==> src/rtl/cpu_pkg.sv <==
// Shared types and encodings for the multi-cycle CPU control unit.
package cpu_pkg;

    typedef enum logic [2:0] {
        FETCH,
        DECODE,
        EXEC,
        MEM,
        WB,
        HALT
    } state_t;

    typedef enum logic [3:0] {
        CLS_LD,
        CLS_ST,
        CLS_LDI,
        CLS_MOV,
        CLS_ALU,
        CLS_ADDI,
        CLS_JZ,
        CLS_JC,
        CLS_HLT
    } iclass_t;

    localparam logic [3:0] OP_LD   = 4'h0;
    localparam logic [3:0] OP_ST   = 4'h1;
    localparam logic [3:0] OP_LDI  = 4'h2;
    localparam logic [3:0] OP_MOV  = 4'h3;
    localparam logic [3:0] OP_ADD  = 4'h4;
    localparam logic [3:0] OP_ADDI = 4'hC;
    localparam logic [3:0] OP_JZ   = 4'hD;
    localparam logic [3:0] OP_JC   = 4'hE;
    localparam logic [3:0] OP_HLT  = 4'hF;

    localparam logic [1:0] WB_ALU  = 2'b00;
    localparam logic [1:0] WB_DMEM = 2'b01;
    localparam logic [1:0] WB_IMM  = 2'b10;
    localparam logic [1:0] WB_REG  = 2'b11;

    localparam logic [2:0] ALU_ADD = 3'd0;
    localparam logic [2:0] ALU_SUB = 3'd1;
    localparam logic [2:0] ALU_AND = 3'd2;
    localparam logic [2:0] ALU_OR  = 3'd3;
    localparam logic [2:0] ALU_XOR = 3'd4;
    localparam logic [2:0] ALU_NOT = 3'd5;
    localparam logic [2:0] ALU_SHL = 3'd6;
    localparam logic [2:0] ALU_SHR = 3'd7;

endpackage

==> src/rtl/cu_decode.sv <==
// Combinational instruction decoder: splits the IR into class, ALU function,
// write-back source, register fields, immediate and branch offset.
module cu_decode
    import cpu_pkg::*;
#(
    parameter int DATA_W = 8,
    parameter int RF_AW  = 2
)
(
    input  logic [DATA_W-1:0] ir,
    output iclass_t           iclass,
    output logic [2:0]        alu_op,
    output logic [1:0]        wb_sel,
    output logic              writes_rf,
    output logic              writes_flags,
    output logic [DATA_W-1:0] imm_ext,
    output logic [RF_AW-1:0]  rd,
    output logic [RF_AW-1:0]  rs,
    output logic [3:0]        br_off
);

    logic [3:0] opcode;

    assign opcode  = ir[DATA_W-1 -: 4];
    assign rd      = ir[2*RF_AW-1 -: RF_AW];
    assign rs      = ir[RF_AW-1:0];
    assign br_off  = ir[3:0];
    assign imm_ext = {{(DATA_W-2){ir[1]}}, ir[1:0]};

    // Opcodes 4..B fall through to the ALU class; their function is opcode-4 mod 8.
    always_comb begin
        iclass       = CLS_ALU;
        alu_op       = opcode[2:0] - 3'd4;
        wb_sel       = WB_ALU;
        writes_rf    = 1'b1;
        writes_flags = 1'b1;
        case (opcode)
            OP_LD: begin
                iclass       = CLS_LD;
                wb_sel       = WB_DMEM;
                writes_flags = 1'b0;
            end
            OP_ST: begin
                iclass       = CLS_ST;
                writes_rf    = 1'b0;
                writes_flags = 1'b0;
            end
            OP_LDI: begin
                iclass       = CLS_LDI;
                wb_sel       = WB_IMM;
                writes_flags = 1'b0;
            end
            OP_MOV: begin
                iclass       = CLS_MOV;
                wb_sel       = WB_REG;
                writes_flags = 1'b0;
            end
            OP_ADDI: begin
                iclass = CLS_ADDI;
                alu_op = ALU_ADD;
            end
            OP_JZ: begin
                iclass       = CLS_JZ;
                writes_rf    = 1'b0;
                writes_flags = 1'b0;
            end
            OP_JC: begin
                iclass       = CLS_JC;
                writes_rf    = 1'b0;
                writes_flags = 1'b0;
            end
            OP_HLT: begin
                iclass       = CLS_HLT;
                writes_rf    = 1'b0;
                writes_flags = 1'b0;
            end
            default: ;
        endcase
    end

endmodule

==> src/rtl/cpu_ctrl_fsm.sv <==
// Multi-cycle FETCH/DECODE/EXEC/MEM/WB control unit with IR and Z/C/S flags.
// Define CU_WAIT_EN to hold MEM strobes until dmem_rdy; otherwise MEM is one cycle.
module cpu_ctrl_fsm
    import cpu_pkg::*;
#(
    parameter int DATA_W = 8,
    parameter int RF_AW  = 2,
    parameter int PC_W   = 8
)
(
    input  logic              clk,
    input  logic              rst_n,
    input  logic [DATA_W-1:0] imem_data,
    input  logic [PC_W-1:0]   pc,
    input  logic              alu_z,
    input  logic              alu_c,
    input  logic              alu_s,
    input  logic              dmem_rdy,
    output logic              imem_re,
    output logic              pc_inc,
    output logic              pc_load,
    output logic [PC_W-1:0]   pc_target,
    output logic [RF_AW-1:0]  rf_ra,
    output logic [RF_AW-1:0]  rf_rb,
    output logic [RF_AW-1:0]  rf_wa,
    output logic              rf_we,
    output logic [1:0]        wb_sel,
    output logic [2:0]        alu_op,
    output logic              alu_b_imm,
    output logic [DATA_W-1:0] imm_ext,
    output logic              dm_re,
    output logic              dm_we,
    output logic [2:0]        flags,
    output logic              halted
);

    state_t            state;
    state_t            state_nxt;
    logic [DATA_W-1:0] ir;
    logic [2:0]        flags_q;

    iclass_t           iclass;
    logic [2:0]        dec_alu_op;
    logic [1:0]        dec_wb_sel;
    logic              writes_rf;
    logic              writes_flags;
    logic [RF_AW-1:0]  rd;
    logic [RF_AW-1:0]  rs;
    logic [3:0]        br_off;

    logic              is_alu_cls;
    logic              branch_taken;
    logic              fetch_re;
    logic [PC_W-1:0]   br_target;

    cu_decode #(
        .DATA_W (DATA_W),
        .RF_AW  (RF_AW)
    ) u_decode (
        .ir           (ir),
        .iclass       (iclass),
        .alu_op       (dec_alu_op),
        .wb_sel       (dec_wb_sel),
        .writes_rf    (writes_rf),
        .writes_flags (writes_flags),
        .imm_ext      (imm_ext),
        .rd           (rd),
        .rs           (rs),
        .br_off       (br_off)
    );

    assign is_alu_cls   = (iclass == CLS_ALU) || (iclass == CLS_ADDI);
    assign branch_taken = ((iclass == CLS_JZ) && flags_q[2]) ||
                          ((iclass == CLS_JC) && flags_q[1]);
    assign br_target    = pc + {{(PC_W-4){br_off[3]}}, br_off};

    assign rf_ra = rd;
    assign rf_rb = rs;
    assign rf_wa = rd;
    assign flags = flags_q;

    // FETCH is the reset state, so the fetch strobe is masked while reset is held.
    assign imem_re = fetch_re & rst_n;

    always_ff @(posedge clk or negedge rst_n) begin
        if (!rst_n) begin
            state <= FETCH;
        end else begin
            state <= state_nxt;
        end
    end

    always_ff @(posedge clk or negedge rst_n) begin
        if (!rst_n) begin
            ir      <= '0;
            flags_q <= '0;
        end else begin
            if (state == DECODE) begin
                ir <= imem_data;
            end
            if ((state == EXEC) && writes_flags) begin
                flags_q <= {alu_z, alu_c, alu_s};
            end
        end
    end

    always_comb begin
        state_nxt = state;
        fetch_re  = 1'b0;
        pc_inc    = 1'b0;
        pc_load   = 1'b0;
        pc_target = '0;
        rf_we     = 1'b0;
        wb_sel    = WB_ALU;
        alu_op    = ALU_ADD;
        alu_b_imm = 1'b0;
        dm_re     = 1'b0;
        dm_we     = 1'b0;
        halted    = 1'b0;
        case (state)
            FETCH: begin
                fetch_re  = 1'b1;
                state_nxt = DECODE;
            end
            DECODE: begin
                state_nxt = EXEC;
            end
            EXEC: begin
                if (is_alu_cls) begin
                    alu_op    = dec_alu_op;
                    alu_b_imm = (iclass == CLS_ADDI);
                end
                case (iclass)
                    CLS_LD, CLS_ST: state_nxt = MEM;
                    CLS_JZ, CLS_JC: begin
                        if (branch_taken) begin
                            pc_load   = 1'b1;
                            pc_target = br_target;
                        end else begin
                            pc_inc = 1'b1;
                        end
                        state_nxt = FETCH;
                    end
                    CLS_HLT: state_nxt = HALT;
                    default: state_nxt = WB;
                endcase
            end
            MEM: begin
                dm_re = (iclass == CLS_LD);
                dm_we = (iclass == CLS_ST);
`ifdef CU_WAIT_EN
                if (dmem_rdy) begin
                    state_nxt = WB;
                end
`else
                state_nxt = WB;
`endif
            end
            WB: begin
                // ALU controls stay valid so the datapath result is stable at write-back.
                if (is_alu_cls) begin
                    alu_op    = dec_alu_op;
                    alu_b_imm = (iclass == CLS_ADDI);
                end
                rf_we     = writes_rf;
                wb_sel    = dec_wb_sel;
                pc_inc    = 1'b1;
                state_nxt = FETCH;
            end
            HALT: begin
                halted = 1'b1;
            end
            default: state_nxt = FETCH;
        endcase
    end

`ifndef CU_WAIT_EN
    logic unused_dmem_rdy;
    assign unused_dmem_rdy = dmem_rdy;
`endif

endmodule

==> config.mk <==
export PLATFORM = ihp-sg13g2
export DESIGN_NAME = cpu_ctrl_fsm
export DESIGN_NICKNAME = d
export VERILOG_FILES = /design/src/rtl/cpu_pkg.sv /design/src/rtl/cu_decode.sv /design/src/rtl/cpu_ctrl_fsm.sv
export SDC_FILE = /design/constraint.sdc
export NUM_CORES = 1
export LEC_CHECK = 0
export BUFFER_PORTS_ARGS = -buffer_cell sg13g2_buf_2
export CAP_MARGIN = 20
export CORE_MARGIN = 20
export CORE_UTILIZATION = 45
export CTS_BUF_LIST = sg13g2_buf_4
export DETAILED_ROUTE_END_ITERATION = 10
export PLACE_DENSITY = 0.9
export RECOVER_POWER = 25
export SYNTH_ARGS = -nofsm -noshare
export SYNTH_HDL_FRONTEND = slang
export SYNTH_HIERARCHICAL = 1
export SYNTH_SLANG_ARGS = --single-unit
==> constraint.sdc <==
create_clock -name clk -period 1.3 [get_ports clk]
set_input_delay 0.26 -clock clk [delete_from_list [all_inputs] [get_ports clk]]
set_output_delay 0.26 -clock clk [all_outputs]
set_load 0.03 [all_outputs]
==> flow_summary.toml, run 1 <==
[worst_setup_path]
critPathArrivalTime_ps = 1350
start_kind = "flop"
critical_path_class = "reg -> out"
crit_path_end_kind = "primary output"
cp.required_ps = 1040
path_max_fanout = 7

[status]
status = "complete, but fails checks"
violations = "negative setup slack"

[timing]
finalSetupTns_ps = -3500
fin_crit_ps = 1610
clock_skew_ps = 3.49
clock.fmax_mhz = 622
rsz0062_at_grt = "yes"
timing.slew.headroom_pct = 88.4
worst_pin_slew_ps = 290
finalWorstSetupSlack_ps = -307
post-route-period-util_pct = 124
drv_slew = 0
finalSetupViolations = 16
whs_ps = 272
hold_viol = 0
fanout_violations = 0

[cells_and_area]
layout-area-overhead-vs-synth_pct = 53.5
utilization_pct = 74.4
fin_cells = 248
finalNetCount = 271
layout_common_cells = "48 x buf_1, 45 x buf_2, 17 x buf_8"
num_antenna_cells = 0
final_common_cell = "buf_1"
drive_above_1_share_pct = 38.7

[drt]
metal3_length_um = 2280
vias = 1330
dr_wl_metal4_um = 175
drtIter0Drc = 77
ant_nets = 0
wl_metal2_um = 3060
avgRoutedWirePerCell_um = 22.2
drc = 0
first_pass_iters = 4
drt-total-wl_um = 5510
via_per_inst = 5.36

[grt]
antenna_found_initial = 0
grt_max_degree = 9
grt_pass1_vias = 1319
gr-total-overflow = 0
grt_pass1_wl_um = 8650
track_usage_pct = 6.47

[floorplanning]
initial_core_util_pct = 48.5
rows = 17
dieWidth_um = 109
core_um2 = 4380
dieArea_um2 = 11800
ioPinCount = 60
fp.dieH_um = 109
taps = 0

[place]
dpl.hpwl_um = 4300
dp_cells = 234
io_buffer_count = 58
place.gp.congestion = 0.559

[run]
maxCapViolCount = 0

[clocking]
clock-sinks = 14
root_buffer = "buf_4"
clk_pin_slew_ps = 50
cts_made_buffers = 3
insertion_delay_ps = 170
cts_tree = "built"
cts_max_level = 1
clockBufferDepth = 2

[synth]
yosys_warnings = 4
synth_ff_type = "dfrbpq_1"
synth_top_area_cell = "dfrbpq_1"
avgSynthCellArea_um2 = 13.7
synthCells = 155
yosysUniqueCellTypes = 32
syn_nets = 177
synthDominantCellAreaShare_pct = 32.3
synth_seq_cells = 14
yosys-top-cells-area = "dfrbpq_1 32%, mux2_1 13%, nor2_1 7.2%, buf_1 6.8%, and2_1 6.4%"
syn_area_um2 = 2120
ys_seq_area_share_pct = 32.3

[min_path]
hold_path.class = "in -> reg"

[pwr]
p_seq_share_pct = 31.3
ir_drop_v = 0.00885
combPwrFrac_pct = 63.4
clockPowerShare_pct = 5.3
switching_share_pct = 40.2
p_int_mw = 1.94
p_sw_mw = 1.30
p_leak_nw = 102
p_per_area_nw_per_um2 = 995
## timing repair
item                                    CTS  global route
setup buffers                            12             4
endpoints found under the hold margin     0             0
pin swaps                                14             8
endpoints found under the setup margin   16            21
gates resized for setup                  27            20
hold buffers                              0             0
## per-stage QoR
stage	area, um^2	total power, mW	worst slack [ps]
final	3260	3.25	-307
after global routing	3260	3.44	-387
after CTS	3170	3.18	-283
after detailed placement	2870	2.83	-207
after global placement	2870	2.78	-155
after floorplan	2170	2.25	-38.5
## worst max-delay path, stage by stage (launching register included)
cell      delay (ps)
dfrbpq_2         210
nand2b_1         100
o21ai_1          160
and2_1           150
a21oi_2           40
or2_1            130
buf_8            100
inv_8             20
and2_1            80
mux2_2           110
buf_8             80
## routing by layer
layer / GRT usage, % / share of wire [%]
Metal2: 17.5 / 55
Metal3: 9.44 / 41
Metal4: 0 / 3.2
Metal5: 0 / 0.036
## registers in the layout, indices dropped and copies added (netlist names)
name,flops
ir,8
flags,3
state,3
## layout make-up
type | instances | area, um^2
multi-input combinational | 111 | 1300
fill | 202 | 1120
timing repair buffer | 110 | 1160
inverter | 9 | 61.7
clock inverter | 1 | 5.44
clock buffer | 3 | 43.5
sequential | 14 | 693
## power by group through the flow
stage,clock (mW),combinational (mW),sequential [mW]
finish,0.172,2.06,1.02
global placement,0,1.77,1.01
detailed placement,0,1.81,1.02
CTS,0.177,1.98,1.02
floorplan,0,1.18,1.07
global route,0.189,2.21,1.04
## cell families (layout without fill, tap and decap cells)
logic type	count (synthesis)	in the layout	synth area share, %
AO/OA/AOI/OAI	16	16	7.85
buffers and inverters	30	123	10.1
multiplexers	15	15	12.8
XOR/XNOR	7	7	4.78
flip-flops	14	14	32.3
AND/OR/NAND/NOR	73	73	32.2
## final timing paths
check | cells past startpoint | slack, ps | from | endpoint
max | 10 | -310 | ir[7] | pc_target[7]
min | 2 | 270 | alu_c | flags[1]
max reg2reg | 9 | 90 | ir[6] | state[0]
min reg2reg | 1 | 330 | flags[0] | flags[0]
max in group asynchronous | 3 | 540 | rst_n | ir[0]
min in group asynchronous | 2 | 500 | rst_n | state[1]
## Yosys cell counts (all sizes together), types with 2 or more instances
master and n:
nor2 23, buf 21, and2 16, mux2 15, dfrbpq 14, inv 9, a21oi 6, nand2b 6
nor2b 5, xnor2 5, a21o 4, and3 4, nor3 4, o21ai 4, nand2 3, nand3b 2
nand4 2, nor4 2, or2 2, or4 2, xor2 2
No activity file was read; power rests on OpenSTA's default activity.
==> run 2, diff against run 1 <==
--- a/config.mk
+++ b/config.mk
@@ -5,13 +5,14 @@
 export SDC_FILE = /design/constraint.sdc
 export NUM_CORES = 1
 export LEC_CHECK = 0
+export ABC_AREA = 1
 export BUFFER_PORTS_ARGS = -buffer_cell sg13g2_buf_2
 export CAP_MARGIN = 20
 export CORE_MARGIN = 20
 export CORE_UTILIZATION = 45
 export CTS_BUF_LIST = sg13g2_buf_4
 export DETAILED_ROUTE_END_ITERATION = 10
-export PLACE_DENSITY = 0.9
+export PLACE_DENSITY = 0.91
 export RECOVER_POWER = 25
 export SYNTH_ARGS = -nofsm -noshare
 export SYNTH_HDL_FRONTEND = slang
==> run 2 against run 1 <==
Effect of this change:
- the flow still finishes with violations (negative setup slack)
- synthesized area down 1.6%
- sequential share of layout area down 0.67 points
- clock power increased by 5%
- power rose by 14%
- clock skew down 0.78 ps
- sequential power is essentially flat
- critical path depth is 3 higher
- via count grew 8.5%
- setup slack better by 29 ps
- first-iteration DRC count grew 61%
- critical path type unchanged
==> flow_summary.toml, run 2 <==
[grt]
gr-total-overflow = 0
grt_max_degree = 9
track_usage_pct = 6.35
grt_pass1_wl_um = 8350
antenna_found_initial = 0
grt_pass1_vias = 1309

[drt]
via_per_inst = 5.23
avgRoutedWirePerCell_um = 21.9
first_pass_iters = 4
vias = 1443
drtIter0Drc = 124
drc = 0
ant_nets = 0
drt-total-wl_um = 6030

[min_path]
hold_path.class = "in -> reg"

[synth]
synth_ff_type = "dfrbpq_1"
synthCells = 167
yosysUniqueCellTypes = 21
synth_top_area_cell = "dfrbpq_1"
yosys-top-cells-area = "dfrbpq_1 33%, mux2_1 9.5%, buf_1 7.3%, inv_1 5.7%, nand2_1 5.6%"
synthDominantCellAreaShare_pct = 32.8
synth_seq_cells = 14
ys_seq_area_share_pct = 32.8
avgSynthCellArea_um2 = 12.5
syn_area_um2 = 2090
netlist_top_cells_count = "22 x inv_1, 21 x buf_1, 16 x nand2_1"
yosysMostFrequentCell = "inv_1"
yosys_warnings = 4
syn_nets = 189

[pwr]
p_int_mw = 2.11
ir_drop_v = 0.0181
clockPowerShare_pct = 4.9
p_sw_mw = 1.57
switching_share_pct = 42.6
p_per_area_nw_per_um2 = 1090
combPwrFrac_pct = 67.5
p_seq_share_pct = 27.7
p_leak_nw = 96.3

[timing]
worst_pin_slew_ps = 289
fin_crit_ps = 1580
whs_ps = 269
rsz0062_at_grt = "yes"
timing.slew.headroom_pct = 88.5
post-route-period-util_pct = 121
clock.fmax_mhz = 634
drv_slew = 0
hold_viol = 0
clock_skew_ps = 2.71
finalWorstSetupSlack_ps = -278
fanout_violations = 0
finalSetupViolations = 16

[cells_and_area]
utilization_pct = 77.8
finalNetCount = 299
final_area_um2 = 3380
num_antenna_cells = 0
final_common_cell = "buf_2"
top_register = "ir"
drive_above_1_share_pct = 44.6
layout_common_cells = "58 x buf_2, 53 x buf_1, 17 x inv_1"
fillCellCount = 174
layout-area-overhead-vs-synth_pct = 61.9
largest_reg_flops = 8

[worst_setup_path]
crit_chain = "nand2_2, buf_1, inv_2, nand2_2, nand2_2, inv_2, nor2_2, nand2_2, nor2_2, buf_8, o21ai_1, nor2b_2, buf_8"
critPathArrivalTime_ps = 1320
path_buf_inv = 5
start_kind = "flop"
crit_path_end_kind = "primary output"
ff2ff_setup_slack_ps = 160
cpMostUsedCell = "nand2_2"
critical_path_class = "reg -> out"
crit_slowest_cell = "dfrbpq_2"
crit_family = "simple AND/OR/NAND/NOR gates"
cp.required_ps = 1040
critPathMaxStageDelay_ps = 220
path_max_fanout = 8

[clocking]
clockBufferDepth = 2
clock-sinks = 14
insertion_delay_ps = 180
postCtsHoldBufs = 0
cts_tree = "built"
clk_pin_slew_ps = 50
root_buffer = "buf_4"
cts_made_buffers = 3
cts_max_level = 1

[place]
io_buffer_count = 58
post_dp_cell_area_um2 = 2790
place.gp.congestion = 0.561
dpl.hpwl_um = 4130

[floorplanning]
fp.dieH_um = 108
ioPinCount = 60
core_um2 = 4350
dieWidth_um = 108
taps = 0
rows = 17
dieArea_um2 = 11700
initial_core_util_pct = 48.1

[status]
violations = "negative setup slack"
status = "complete, but fails checks"

[run]
maxCapViolCount = 0
-- run 2: cell types whose count changed after synthesis, moves of 4 or more --
cell | previous run | this run
and2_1 | 15 | 1
inv_1 | 8 | 22
nand2_1 | 3 | 16
o21ai_1 | 4 | 12
nand3_1 | 1 | 8
nor2_1 | 21 | 14
nand2_2 | 0 | 6
nor2b_1 | 4 | 10
nor3_1 | 3 | 9
xnor2_1 | 5 | 0
xor2_1 | 2 | 7
and3_1 | 4 | 0
mux2_1 | 15 | 11
-- run 2: kinds of logic (layout without fill, tap and decap cells) --
family,count (synthesis),count (layout),synth area share (%)
flip-flops,14,14,32.8
multiplexers,11,11,9.55
buffers and inverters,44,153,14.1
AO/OA/AOI/OAI,16,16,7.12
XOR/XNOR,7,7,4.86
AND/OR/NAND/NOR,75,75,31.5
-- run 2: repair_timing --
| item | 4_1_cts | 5_1_grt |
|---|---|---|
| setup buffers | 35 | 13 |
| setup endpoints to repair | 16 | 18 |
| pin swaps | 12 | 14 |
| gates resized for setup | 26 | 25 |
-- run 2: final timing paths --
check	startpoint	end	depth (start not counted)
min reg2reg	flags[1]	flags[1]	1
max reg2reg	ir[6]	state[2]	9
min	alu_z	flags[2]	2
min in group asynchronous	rst_n	ir[5]	1
max in group asynchronous	rst_n	flags[0]	2
max	ir[6]	pc_target[3]	13
-- run 2: power by group through the flow --
stage	Sequential, mW	Combinational [mW]	Clock [mW]
after detailed placement	1.03	1.94	0
after CTS	1.01	2.21	0.186
after global routing	1.03	2.65	0.199
after global placement	1.02	1.89	0
final	1.02	2.49	0.180
after floorplan	1.05	1.38	0
-- run 2: cell type report --
cell class,count,area [um^2],area share [%]
clock inverter,1,5.44,0.161
multi-input combinational,109,1220,36.1
inverter,22,138,4.08
clock buffer,3,43.5,1.29
sequential,14,697,20.6
timing repair buffer,127,1280,37.8
-- run 2: per-layer routing --
metal	wire length, um	global-route usage, %	part of all wire (%)
Metal2	3290	17.4	55
Metal3	2280	8.91	38
Metal4	464	0.243	7.7
Metal5	0	0	0
-- run 2: stage by stage --
stage | setup TNS, ps | instances | power, mW | setup WS [ps]
6_report | -3410 | 276 | 3.68 | -278
4_1_cts | -1970 | 276 | 3.40 | -173
3_3_place_gp | -313 | 239 | 2.92 | -102
5_1_grt | -4820 | 276 | 3.88 | -364
3_5_place_dp | -484 | 239 | 2.97 | -137
2_1_floorplan | -321 | 167 | 2.43 | -73.2
==> run 3, diff against run 2 <==
--- a/config.mk
+++ b/config.mk
@@ -9,10 +9,10 @@
 export BUFFER_PORTS_ARGS = -buffer_cell sg13g2_buf_2
 export CAP_MARGIN = 20
 export CORE_MARGIN = 20
-export CORE_UTILIZATION = 45
+export CORE_UTILIZATION = 54
 export CTS_BUF_LIST = sg13g2_buf_4
 export DETAILED_ROUTE_END_ITERATION = 10
-export PLACE_DENSITY = 0.91
+export PLACE_DENSITY = 0.95
 export RECOVER_POWER = 25
 export SYNTH_ARGS = -nofsm -noshare
 export SYNTH_HDL_FRONTEND = slang
==> constraint.sdc (replaced) <==
create_clock -name clk -period 1.89 [get_ports clk]
set_input_delay 0.378 -clock clk [delete_from_list [all_inputs] [get_ports clk]]
set_output_delay 0.378 -clock clk [all_outputs]
set_load 0.03 [all_outputs]
==> run 3 against run 2 <==
Effect of this change:
- combinational power is 52% lower
- clock skew is 1.4 ps higher
- utilization shrank 4.4 points
- via count shrank 19%
- routed wire length decreased by 16%
- flip-flop and latch count unchanged
- hold slack improved by 77 ps
- final cell count shrank 22%
- sequential power decreased by 29%
- first-iteration DRC count is 37% lower
- register-to-register slack better by 650 ps
- sequential share of layout area increased by 6.4 points
- the flow now finishes without violations
==> flow_summary.toml, run 3 (synthesis gave the netlist of run 2 again) <==
[status]
status = "complete, no violations"

[place]
dpl.hpwl_um = 4250
io_buffer_count = 58
place.gp.congestion = 0.551
pre_cts_ws_ps = 150

[worst_setup_path]
cp.required_ps = 1510
crit_path_end_kind = "primary output"
path_max_fanout = 7
start_kind = "flop"
critical_path_class = "reg -> out"
critPathArrivalTime_ps = 1380

[clocking]
insertion_delay_ps = 170
clock-sinks = 14
clk_pin_slew_ps = 50
cts_made_buffers = 3
clockBufferDepth = 2
cts_max_level = 1
root_buffer = "buf_4"
cts_tree = "built"

[cells_and_area]
final_common_cell = "buf_2"
top_register = "ir"
finalNetCount = 238
drive_above_1_share_pct = 36.9
layout_common_cells = "55 x buf_2, 22 x inv_1, 14 x nand2_1"
fillCellCount = 176
num_antenna_cells = 0
largest_reg_flops = 8
layout-area-overhead-vs-synth_pct = 23.3

[pwr]
p_sw_uw = 901
switching_share_pct = 44.2
p_int_mw = 1.14
ir_drop_v = 0.00811
p_per_area_nw_per_um2 = 792
p_total_mw = 2.04
p_seq_share_pct = 35.7
p_leak_nw = 75.2
combPwrFrac_pct = 58.5
clockPowerShare_pct = 5.8

[grt]
gr-max-usage-layer = "Metal2"
use_metal4_pct = 0
grt_pass1_wl_um = 7880
grt_max_degree = 9
gr-total-overflow = 0
metal3_usage_pct = 9.03
track_usage_pct = 6.78
gr-usage-metal2_pct = 19.5
antenna_found_initial = 0
grt_pass1_vias = 1188

[timing]
finalSetupViolations = 0
worst_pin_slew_ps = 263
finalWorstSetupSlack_ps = 137
fanout_violations = 0
clock_skew_ps = 4.15
fin_crit_ps = 1750
drv_slew = 0
hold_viol = 0
post-route-period-util_pct = 92.8
clock.fmax_mhz = 570
timing.slew.headroom_pct = 89.5

[drt]
drt-total-wl_um = 5050
wl_metal2_um = 3000
ant_nets = 0
via_per_inst = 5.48
metal3_length_um = 1930
vias = 1172
drc = 0
first_pass_iters = 4
avgRoutedWirePerCell_um = 23.6
dr_wl_metal4_um = 124
drtIter0Drc = 78

[floorplanning]
dieWidth_um = 102
taps = 0
dieArea_um2 = 10400
rows = 15
initial_core_util_pct = 59.5
fp.dieH_um = 102
core_um2 = 3510
ioPinCount = 60

[run]
maxCapViolCount = 0

[min_path]
hold_path.class = "reg -> reg"
[run 3: stage by stage]
step | util [%] | setup TNS, ps | cells | instance area, um^2 | hold WS (ps)
5_1_grt | 73.4 | -28.3 | 214 | 2580 | 362
3_5_place_dp | 70.3 | 0 | 207 | 2470 | 327
3_3_place_gp | 70.3 | 0 | 207 | 2470 | 309
6_report | 73.4 | 0 | 214 | 2580 | 345
2_1_floorplan | - | 0 | 167 | 2090 | 305
4_1_cts | 72.2 | 0 | 211 | 2540 | 343
[run 3: area by class of cell]
type	count	area [um^2]	share of cell area, %
Timing Repair Buffer	66	595	23.1
Inverter	22	120	4.65
Sequential cell	14	695	27.0
Clock buffer	3	43.5	1.69
Multi-Input combinational cell	109	1120	43.6
[run 3: final timing paths]
check	start	endpoint	slack, ps	depth (start not counted)
setup reg to reg	ir[5]	state[2]	810	6
max in group asynchronous	rst_n	ir[6]	1070	2
min in group asynchronous	rst_n	state[1]	540	1
setup / recovery	ir[5]	pc_target[4]	140	11
hold reg to reg	flags[2]	flags[2]	350	1
hold / removal	flags[2]	flags[2]	350	1
[run 3: repair_timing]
| item | in CTS | in global routing |
|---|---|---|
| gates resized for setup | 0 | 9 |
| endpoints found under the setup margin | 2 | 9 |
| hold buffers | 0 | 0 |
| setup buffers | 1 | 3 |
| pin swaps | 1 | 3 |
[run 3: power by group through the flow]
stage / sequential, mW / combinational, mW / clock, mW
after global placement: 0.709 / 1.10 / 0
after detailed placement: 0.723 / 1.15 / 0
after floorplan: 0.712 / 0.905 / 0
final: 0.728 / 1.19 / 0.118
after global routing: 0.745 / 1.30 / 0.129
after CTS: 0.719 / 1.16 / 0.120
[run 3: layer usage]
layer | vias to the layer above | part of all wire [%]
Metal3 | 28 | 38
Metal1 | 619 | -
Metal2 | 525 | 59
Metal4 | 0 | 2.5
Metal5 | - | 0
[run 3: worst max-delay path, cell delays in order (launching register included)]
cell and delay, ps:
dfrbpq_2 230, nand2_1 60, nor2_1 90, nor2_2 110
nand2_1 110, nor2_2 90, nand2_2 70, nor2_2 100
buf_8 100, o21ai_1 50, a21oi_1 80, buf_2 130
